## config.mk

```make
export PLATFORM = asap7
export DESIGN_NAME = if_fetch_stage
export DESIGN_NICKNAME = d
export VERILOG_FILES = /design/src/rtl/if_pkg.sv /design/src/rtl/if_pc_gen.sv /design/src/rtl/if_fetch_stage.sv
export SDC_FILE = /design/constraint.sdc
export NUM_CORES = 1
export LEC_CHECK = 0
export ABC_AREA = 1
export BUFFER_PORTS_ARGS = -buffer_cell BUFx2_ASAP7_75t_R
export CAP_MARGIN = 40
export CORE_ASPECT_RATIO = 1.1
export CORE_UTILIZATION = 30
export CORNER = WC
export DETAILED_ROUTE_END_ITERATION = 16
export GPL_TIMING_DRIVEN = 0
export MAX_ROUTING_LAYER = M5
export PLACE_DENSITY = 0.54
export SETUP_SLACK_MARGIN = 50.0
export SYNTH_ARGS = -nofsm -noshare
export SYNTH_HDL_FRONTEND = slang
export SYNTH_SLANG_ARGS = --single-unit
```

## constraint.sdc

```tcl
# times in ps, capacitances in fF
create_clock -name CLK -period 1060 [get_ports CLK]
set_input_delay 159 -clock CLK [delete_from_list [all_inputs] [get_ports CLK]]
set_output_delay 159 -clock CLK [all_outputs]
set_load 2 [all_outputs]
```

## src/rtl/if_pkg.sv

```systemverilog
// Shared types and constants for the instruction-fetch stage.
package if_pkg;

    typedef enum logic [1:0] {
        BOOT  = 2'd0,
        FETCH = 2'd1,
        HOLD  = 2'd2,
        DRAIN = 2'd3
    } if_state_e;

    // Source selection for the next PC value.
    typedef enum logic [1:0] {
        PC_KEEP     = 2'd0,
        PC_START    = 2'd1,
        PC_REDIRECT = 2'd2,
        PC_STEP     = 2'd3
    } pc_sel_e;

    localparam logic [31:0] NOP_INSTR      = 32'h0;
    localparam int          DEFAULT_PC_INC = 4;

endpackage

```

## src/rtl/if_pc_gen.sv

```systemverilog
// PC register with boot/redirect/sequential next-PC selection.
// The sequential adder wraps modulo 2^ADDR_W; no alignment is enforced.
module if_pc_gen
    import if_pkg::*;
#(
    parameter int ADDR_W = 32,
    parameter int PC_INC = DEFAULT_PC_INC
) (
    input  logic              clk,
    input  logic              rst_n,
    input  pc_sel_e           sel,
    input  logic [ADDR_W-1:0] start_pc,
    input  logic [ADDR_W-1:0] redirect_pc,
    output logic [ADDR_W-1:0] pc,
    output logic [ADDR_W-1:0] pc_plus
);

    logic [ADDR_W-1:0] pc_next;

    assign pc_plus = pc + ADDR_W'(PC_INC);

    always_comb begin
        // NOTE: default assigned first so no path leaves pc_next unassigned (no latch).
        pc_next = pc;
        unique case (sel)
            PC_KEEP:     pc_next = pc;
            PC_START:    pc_next = start_pc;
            PC_REDIRECT: pc_next = redirect_pc;
            PC_STEP:     pc_next = pc_plus;
        endcase
    end

    // NOTE: registers use non-blocking assignment so all flops update together.
    always_ff @(posedge clk or negedge rst_n) begin
        if (!rst_n) begin
            pc <= '0;
        end else begin
            pc <= pc_next;
        end
    end

endmodule

```

## src/rtl/if_fetch_stage.sv

```systemverilog
// Instruction-fetch stage: fetch FSM, hold buffer, drain tracking and IF/ID register.
// Optional performance counters are compiled in when IF_PERF_CNT_EN is defined.
module if_fetch_stage
    import if_pkg::*;
#(
    parameter int ADDR_W  = 32,
    parameter int INSTR_W = 32,
    parameter int PC_INC  = DEFAULT_PC_INC
) (
    input  logic               CLK,
    input  logic               Reset_L,
    input  logic [ADDR_W-1:0]  startPC,
    output logic               imemReq,
    output logic [ADDR_W-1:0]  imemAddr,
    input  logic               imemAck,
    input  logic [INSTR_W-1:0] imemData,
    input  logic               stall,
    input  logic               redirect,
    input  logic [ADDR_W-1:0]  redirectPC,
    output logic               ifidValid,
    output logic [INSTR_W-1:0] ifidInstr,
    output logic [ADDR_W-1:0]  ifidPC,
    output logic [ADDR_W-1:0]  ifidPCPlus4
`ifdef IF_PERF_CNT_EN
    ,
    output logic [31:0]        fetchCount,
    output logic [31:0]        bubbleCount
`endif
);

    if_state_e          state;
    if_state_e          state_next;
    pc_sel_e            pc_sel;
    logic [ADDR_W-1:0]  pc;
    logic [ADDR_W-1:0]  pc_plus;

    logic [INSTR_W-1:0] hold_instr;
    logic [ADDR_W-1:0]  hold_pc;
    logic [ADDR_W-1:0]  hold_pc_plus;
    logic [ADDR_W-1:0]  drain_addr;

    logic can_accept;
    logic consume;
    logic load_mem;
    logic load_hold;
    logic clear_valid;
    logic capture_hold;
    logic capture_drain;

    if_pc_gen #(
        .ADDR_W (ADDR_W),
        .PC_INC (PC_INC)
    ) u_pc_gen (
        .clk         (CLK),
        .rst_n       (Reset_L),
        .sel         (pc_sel),
        .start_pc    (startPC),
        .redirect_pc (redirectPC),
        .pc          (pc),
        .pc_plus     (pc_plus)
    );

    assign consume    = ifidValid && !stall;
    assign can_accept = !ifidValid || !stall;

    // DRAIN keeps presenting the abandoned address until memory acknowledges it.
    assign imemReq  = (state == FETCH) || (state == DRAIN);
    assign imemAddr = (state == DRAIN) ? drain_addr : pc;

    always_ff @(posedge CLK or negedge Reset_L) begin
        if (!Reset_L) begin
            state <= BOOT;
        end else begin
            state <= state_next;
        end
    end

    always_comb begin
        state_next    = state;
        pc_sel        = PC_KEEP;
        load_mem      = 1'b0;
        load_hold     = 1'b0;
        clear_valid   = 1'b0;
        capture_hold  = 1'b0;
        capture_drain = 1'b0;
        unique case (state)
            BOOT: begin
                pc_sel     = PC_START;
                state_next = FETCH;
            end
            FETCH: begin
                if (redirect) begin
                    clear_valid = 1'b1;
                    pc_sel      = PC_REDIRECT;
                    if (!imemAck) begin
                        capture_drain = 1'b1;
                        state_next    = DRAIN;
                    end
                end else if (imemAck) begin
                    pc_sel = PC_STEP;
                    if (can_accept) begin
                        load_mem = 1'b1;
                    end else begin
                        capture_hold = 1'b1;
                        state_next   = HOLD;
                    end
                end else if (consume) begin
                    clear_valid = 1'b1;
                end
            end
            HOLD: begin
                if (redirect) begin
                    clear_valid = 1'b1;
                    pc_sel      = PC_REDIRECT;
                    state_next  = FETCH;
                end else if (!stall) begin
                    load_hold  = 1'b1;
                    state_next = FETCH;
                end
            end
            DRAIN: begin
                if (redirect) begin
                    clear_valid = 1'b1;
                    pc_sel      = PC_REDIRECT;
                end
                if (imemAck) begin
                    state_next = FETCH;
                end
            end
        endcase
    end

    always_ff @(posedge CLK or negedge Reset_L) begin
        if (!Reset_L) begin
            hold_instr   <= INSTR_W'(NOP_INSTR);
            hold_pc      <= '0;
            hold_pc_plus <= '0;
            drain_addr   <= '0;
        end else begin
            if (capture_hold) begin
                hold_instr   <= imemData;
                hold_pc      <= pc;
                hold_pc_plus <= pc_plus;
            end
            if (capture_drain) begin
                drain_addr <= pc;
            end
        end
    end

    // Contents stay frozen unless a load or a flush/consume explicitly touches them.
    always_ff @(posedge CLK or negedge Reset_L) begin
        if (!Reset_L) begin
            ifidValid   <= 1'b0;
            ifidInstr   <= INSTR_W'(NOP_INSTR);
            ifidPC      <= '0;
            ifidPCPlus4 <= '0;
        end else if (load_mem) begin
            ifidValid   <= 1'b1;
            ifidInstr   <= imemData;
            ifidPC      <= pc;
            ifidPCPlus4 <= pc_plus;
        end else if (load_hold) begin
            ifidValid   <= 1'b1;
            ifidInstr   <= hold_instr;
            ifidPC      <= hold_pc;
            ifidPCPlus4 <= hold_pc_plus;
        end else if (clear_valid) begin
            ifidValid <= 1'b0;
        end
    end

`ifdef IF_PERF_CNT_EN
    always_ff @(posedge CLK or negedge Reset_L) begin
        if (!Reset_L) begin
            fetchCount  <= '0;
            bubbleCount <= '0;
        end else begin
            if (load_mem || load_hold) begin
                fetchCount <= fetchCount + 32'd1;
            end
            if ((state != BOOT) && !ifidValid) begin
                bubbleCount <= bubbleCount + 32'd1;
            end
        end
    end
`endif

endmodule

```

==> summary by stage, run 1 <==
GRT
The total global routing overflow is 0. The first-pass GRT wire length is 8.378 mm. Entering global routing, the biggest net connects 63 pins. The number of global-route vias before repair came to 13420. For this run, the total global-route usage over all layers was measured as 11.61%.

Timing
The post-route clock skew is 10.39 ps. The slew at the pin with the worst max-slew slack is 167.0 ps. Dividing the final minimum period by the clock period gives 67.62%. The number of max-slew violations in the final report is 0. Setup repair after global routing left no endpoint under its margin. The headroom to the max-slew limit is 47.81%. The hold violation total from the final report is 0. The number of endpoints failing setup at the final stage is 0.

The final worst setup slack is 343.3 ps. Static timing analysis puts the maximum clock frequency at 1395 MHz. The summed negative setup slack over all endpoints is 0 ps. The final period demand of the worst path is 716.7 ps.

Critical path
Counting stages on the worst path, the most repeated cell is BUFx2. The cell family contributing the most delay on the critical path is buffers and inverters. The critical-path cell with the highest stage delay is DFFASRHQNx1.

For the worst setup path, the data required time is 901 ps. The start-to-end type of the worst setup path is reg2out. Together, buffers and inverters on the worst path number 3. The worst endpoint data arrival time is 558 ps. For this run, the slowest stage of the critical path takes 137 ps. The startpoint type of the worst setup path is a flip-flop. STA classifies the critical path endpoint as an output port.

The signal on the critical path passes through NOR2x1 > BUFx2 > BUFx2 > NAND2x1 > OA21x2 > BUFx2. In this run the worst path has a maximum fanout of 10.

Layout
From synthesis to final layout, the design area changed by 21.20%. Cells fill 36.82% of the core in the end. The number of fill cells is 3306. The combined area of the multi-input logic cells is 84.55 sq um.

Across the whole layout, storage elements account for 96.67 sq um. At the end of the flow, the number of nets in the layout was 1999. The number of antenna diodes in the final layout is 0. The share of layout cells above drive strength 1 is 23.85%.

Power
Overall power consumption after layout is estimated at 1068 uW. The part of the power in registers is 38.2%. The share of total power dissipated in combinational logic is 45.1%. In this run the static leakage power is 2.147 uW.

The net switching power is 402.2 uW. The total internal power is 663.3 uW. The switching part of the total is 37.67%.

The clock power share is 16.7%. The worst vdd rail ir drop is 1276 uV. The cell area power density is 4435 mW/mm^2.

Clock network
TritonCTS built the clock tree. The tree is rooted in a BUFx8. The clock transition at the registers of the reported paths is 23 ps.

Counting the buffers created by CTS gives 17. The count of hold-fix buffers inserted at cts is 0. The number of setup buffers added after CTS is 0. The tree built by TritonCTS fans out to 255 sinks.

In this run the deepest clock path goes through 3 buffers. The clock reaches the later pin of the worst-skew pair after 122 ps. In this run, post-CTS repair resized a total of 0 instances. The depth of the CTS H-tree is 1.

Floorplan
The initial utilization of the core area, before any placement, comes to 30.38%. The floorplan step set the die width to 26.53 um. The floorplan step set the die height to 28.99 um. The die covers 769.1 sq um.

The area of the core region is 653.9 sq um. In this run the count of I/O pins placed on the die edge is 231. The number of standard-cell rows in the floorplan is 99.

Synth
After synthesis, the most frequently instantiated cells are DFFASRHQNx1, INVx1, AO21x1, NOR2x1, NAND2x1. In this run, distinct cell masters in the synthesized netlist total 36. In this run, synthesis produced a sequential element count of 255. The async set or reset register ratio after synthesis is 100.0%. Of all cell types, the one taking the most synthesized area is DFFASRHQNx1. The share of the synthesized area in the top cell type is 48.67%.

The average instance area after synthesis is 0.1428 sq um. In the post-synthesis netlist, the biggest area contributors are DFFASRHQNx1, AO21x1, NOR2x1. The most used flip-flop cell after synthesis is DFFASRHQNx1. In the post-synthesis netlist, the cell with the most instances is DFFASRHQNx1. After synthesis, flip-flops and latches occupy 48.67% of the total area. The number of cells produced by synthesis is 1391. The synthesized netlist occupies a cell area of 198.6 sq um. The total number of yosys warnings is 1.

Detailed routing
The number of remaining DRC errors is 0. After detailed routing, the total wire length is 5.738 mm. The length of the first detailed-routing pass in iterations is 4. The average via count per standard cell is 6.966. After the first detailed-routing iteration, the DRC count stood at 234. The post-detailed-route wirelength per cell is 2.725 um.

The residual antenna-violating net count after detailed routing is 0. The via count is 14670.

Hold path
The class of the tightest hold or removal check is in2async.

Place
During placement, the flow inserted port buffers numbering 230. The congestion estimate from routability-driven global placement came to 0.6439. The wire-length estimate of the detail-placed layout is 4.516 mm. Timing analysis after detailed placement gives a worst setup slack of 467.8 ps.

Status
The flow ran to the end, and the final reports show no timing, DRC or antenna violations.

Run
Max-cap violations in this run came to 0.
power by group through the flow:
| stage | sequential (uW) | combinational [uW] | clock [uW] |
|---|---|---|---|
| after global placement | 414 | 482 | 0 |
| final | 408 | 482 | 178 |
| after detailed placement | 413 | 486 | 0 |
| after floorplan | 405 | 348 | 0 |
| after CTS | 408 | 489 | 181 |
| after global routing | 414 | 512 | 188 |
cell type report:
type / instances / area share (%)
Sequential cell: 255 / 40.16
Multi-Input combinational cell: 815 / 35.12
Timing Repair Buffer: 234 / 7.734
Tie cell: 255 / 4.633
Inverter: 236 / 4.337
Buffer: 84 / 2.877
Clock buffer: 26 / 2.604
Tap cell: 198 / 2.398
Clock inverter: 3 / 0.1393
placed cells by master (no fill, tap or decap), types with 15 or more instances in the layout:
master and count:
BUFx2 292, TIEHIx1 255, OA21x2 37, BUFx3 15
AO21x1 186, AND2x2 37, AOI221x1 24, AOI21x1 43
NOR2x1 154, AOI22x1 30, AND3x1 31, NAND2x1 117
INVx1 231, OAI21x1 37, DFFASRHQNx1 255, AO22x1 64
stage by stage:
| stage | hold slack [ps] | instances | instance area, sq um |
|---|---|---|---|
| after floorplan | 79.32 | 1645 | 209.7 |
| after global placement | 83.39 | 2073 | 232.3 |
| after detailed placement | 83.98 | 2077 | 234.1 |
| after CTS | 41.36 | 2106 | 240.7 |
| after global routing | 37.72 | 2106 | 240.7 |
| final | 42.79 | 2106 | 240.7 |
flip-flops by register name (all words and copies together), names as in the netlist:
register and cells:
ifidPC 32, drain_addr 32, hold_instr 32, ifidPCPlus4 30, ifidInstr 32, hold_pc_plus 30, hold_pc 32, ifidValid 1
state 2, u_pc_gen.pc 32
kinds of logic after synthesis:
group | after synthesis | share of synthesized area (%)
buffers and inverters | 320 | 8.743
xor gates and xnor gates | 14 | 1.130
and+or+nand+nor | 371 | 17.04
other | 1 | 0.02202
DFF | 255 | 48.67
AOI/OAI and AO/OA | 430 | 24.39
final timing paths:
check	start	end	slack [ps]	depth (start not counted)
setup / recovery	state[0]$_DFFE_PN0P_	imemAddr[20]	343	6
hold / removal	Reset_L	ifidPC[21]$_DFFE_PN0P_	43	1
setup reg to reg	state[0]$_DFFE_PN0P_	ifidPCPlus4[21]$_DFFE_PN0P_	542	7
hold reg to reg	ifidPCPlus4[4]$_DFFE_PN0P_	ifidPCPlus4[4]$_DFFE_PN0P_	83	1
max in group asynchronous	Reset_L	ifidInstr[28]$_DFFE_PN0P_	785	3
min in group CLK	imemData[30]	hold_instr[30]$_DFFE_PN0P_	69	2
layer usage:
metal / wire, um / track usage (%) / up-vias
M2: 2282 / 21.21 / 8462
M3: 2864 / 18.73 / 822
M5: 148 / 1.335 / 0
M6: 0 / - / 0
M1: - / - / 5255
M4: 443 / 1.973 / 131
M7: 0 / - / -
No activity file was read; power rests on OpenSTA's default activity.
==> inputs of run 2 (changes only) <==
PLACE_DENSITY = 0.56   (was 0.54)
clock period = 590 ps   (was 1060 ps; I/O delays follow)
==> summary by stage, run 2 (synthesis gave the netlist of run 1 again) <==
Timing
Setup repair after global routing could not meet its margin everywhere. The hold violation total from the final report is 0 (unchanged). The hold slack came to 5.696 ps (-37.09 ps).

Based on the critical path, the design can be clocked at up to 1894 MHz. The post-route clock skew is 10.78 ps (+0.3953 ps). The number of max-slew violations in the final report came to 0 (unchanged). The slew at the pin with the worst max-slew slack came to 161.7 ps (-5.253 ps). The number of endpoints failing setup at the final stage was 0 (unchanged). The post-route clock period utilization is 89.48%. The headroom to the max-slew limit was 49.46% (+1.6 points). The final period demand of the worst path is 528.0 ps.

Detailed routing
The average via count per standard cell was 6.925 (-0.59%). The residual antenna-violating net count after detailed routing is 0 (unchanged). The number of DRC markers after the initial detailed-route iteration was 216 (-7.7%).

The via count is 14770 (+0.69%). The length of the first detailed-routing pass in iterations is 4 (unchanged). The post-detailed-route wirelength per cell is 2.735 um (+0.39%).

The total length of routed wires is 5.834 mm (+1.7%). The number of remaining DRC errors came to 0 (unchanged).

Clock network
The latest clock arrival within the worst-skew pair was 124 ps (+2 ps). The deepest clock path buffer count is 3 (unchanged). The TritonCTS buffer count is 17 (unchanged). The CTS sink count is 255 (unchanged). The clock tree from TritonCTS is built. Clock tree synthesis selected as its root buffer the cell BUFx8.

The clock transition at the registers of the reported paths is 23 ps (about the same). The depth of the CTS H-tree came to 1 (unchanged).

Layout
The top cell types in the final layout, fill and taps aside, are BUFx2, DFFASRHQNx1, TIEHIx1. The post-synthesis to final-layout area growth is 22.70%. The sequential cell area came to 96.67 sq um (unchanged). The share of layout cells above drive strength 1 came to 24.96% (+1.1 points). The number of fill cells is 3328 (+0.67%). The most common cell after layout, fill and taps aside is BUFx2. The area of all placed cells without fillers was 243.7 sq um (+1.2%). The combined area of the multi-input logic cells came to 84.61 sq um (about the same). The net count reported at finish came to 2027 (+1.4%).

The number of diodes is 0 (unchanged).

Critical path
The maximum fanout along the worst path came to 10 (unchanged). The critical register-to-register path endpoint is ifidPCPlus4[21]$_DFFE_PN0P_. The slack of the worst reg-to-reg path is 65 ps (-477 ps).

The startpoint type of the worst setup path is a flip-flop. Grouping stages by cell kind, the critical path spends the most delay in buffers and inverters. The largest individual stage delay along the critical path comes from the cell DFFASRHQNx1.

Traced cell by cell, the critical path runs through BUFx6f > NOR2x2 > BUFx6f > BUFx12f > NAND2x1 > OA21x2 > BUFx2. The worst endpoint data arrival time was 439 ps (-118 ps). The depth of the most critical reg-to-reg path is 8 (+1). The worst setup path is captured at an output port.

The data required time of the worst path is 501 ps (-400 ps). The worst path buffer plus inverter count was 4 (+1). The worst register-to-register path begins at state[1]$_DFFE_PN0P_. The start-to-end type of the worst setup path is reg2out. The longest individual stage delay on the worst path came to 92 ps (-45 ps). The most frequent cell on the critical path is BUFx6f.

Floorplan
The width of the chip came to 26.53 um (unchanged). The number of top-level pins is 231 (unchanged). The area of the core region came to 653.9 sq um (unchanged).

The number of standard-cell rows in the floorplan is 99 (unchanged). The overall die height is 28.99 um (unchanged). The area enclosed by the die boundary was 769.1 sq um (unchanged). The starting utilization of the core area came to 30.38% (unchanged).

Place
The HPWL reported at the end of detailed placement is 4.542 mm (+0.58%). The total of buffers placed on input and output ports came to 230 (unchanged). The placed instance area is 234.1 sq um (unchanged). The routability congestion estimate is 0.6391 (-0.75%).

GRT
The number of global-route vias before repair is 13490 (+0.56%). The pin count of the biggest net entering global routing is 68 (+7.9%). The global-route total usage across every layer was 11.72% (+0.12 points).

The first-pass GRT wire length came to 8.435 mm (+0.68%). The total global routing overflow was 0 (unchanged).

Run
The count of max-cap constraint violations is 0 (unchanged).

Power
The cell area power density is 7965 mW/mm^2 (+80%). The leakage power figure was 2.203 uW (+2.6%). The worst vdd rail ir drop is 2253 uV (+77%).

Hold path
The instance count along the most critical hold path is 3. The worst hold path begins at startPC[17]. The min-delay analysis places its worst path in the category in2reg. The hold-critical path endpoint is u_pc_gen.pc[17]$_DFFE_PN0N_.

Status
The flow ran to the end, and the final reports show no timing, DRC or antenna violations.
==> run 2: repair_timing <==
item | 4_1_cts | 5_1_grt
setup buffers | 3 | 7
hold buffers | 16 | 2
setup endpoints to repair | 32 | 85
gates resized for setup | 21 | 8
cloned | 0 | 0
endpoints found under the hold margin | 25 | 2
==> run 2: where the power goes <==
group | leakage (uW) | total (uW) | switching [uW] | internal [uW]
clock | 0.137 | 320 | 148 | 172
sequential | 0.591 | 732 | 94.4 | 637
combinational | 1.47 | 889 | 489 | 399
==> run 2: layout make-up <==
class,count,share of cell area [%]
clock inverter,4,0.1675
tie,255,4.576
sequential,255,39.66
tap,198,2.369
clock buffer,24,2.513
multi-input combinational,815,34.72
timing repair buffer,262,8.549
buffer,84,3.165
inverter,236,4.283
==> run 2: routing by layer <==
layer | routed length [um] | track usage [%]
M7 | 0 | -
M6 | 0 | -
M5 | 157 | 1.634
M4 | 496 | 2.093
M3 | 2949 | 19.30
M2 | 2230 | 20.60
==> run 2: worst register-to-register path: cells and delay by family, from the launching register on <==
family / cells / stage delay (ps)
compound gates: 2 / 52
buf+inv: 4 / 223
flops: 1 / 92
simple gates: 2 / 124
==> run 2: worst max-delay path by stage <==
| stage | from | end | slack [ps] | depth (start not counted) |
|---|---|---|---|---|
| final | state[1]$_DFFE_PN0P_ | imemAddr[15] | 62 | 7 |
| after global routing | state[1]$_DFFE_PN0P_ | imemAddr[7] | 41 | 7 |
| after CTS | state[1]$_DFFE_PN0P_ | imemAddr[7] | 52 | 6 |
| after detailed placement | state[0]$_DFFE_PN0P_ | imemAddr[7] | 68 | 6 |
| after global placement | Reset_L | ifidInstr[23]$_DFFE_PN0P_ | -373 | 1 |
| after floorplan | state[0]$_DFFE_PN0P_ | ifidPCPlus4[26]$_DFFE_PN0P_ | 153 | 7 |
==> run 2: through the flow <==
step | setup TNS [ps] | std cells | total power, uW | setup WS, ps | utilization (%)
final | 0 | 2133 | 1941 | 62.04 | 37.27
after global routing | 0 | 2133 | 2023 | 40.53 | 37.27
after CTS | 0 | 2124 | 1954 | 51.91 | 37.13
after detailed placement | 0 | 2077 | 1615 | 68.40 | 35.81
after global placement | -85836 | 2073 | 1609 | -372.9 | 35.52
after floorplan | 0 | 1645 | 1352 | 153.0 | -
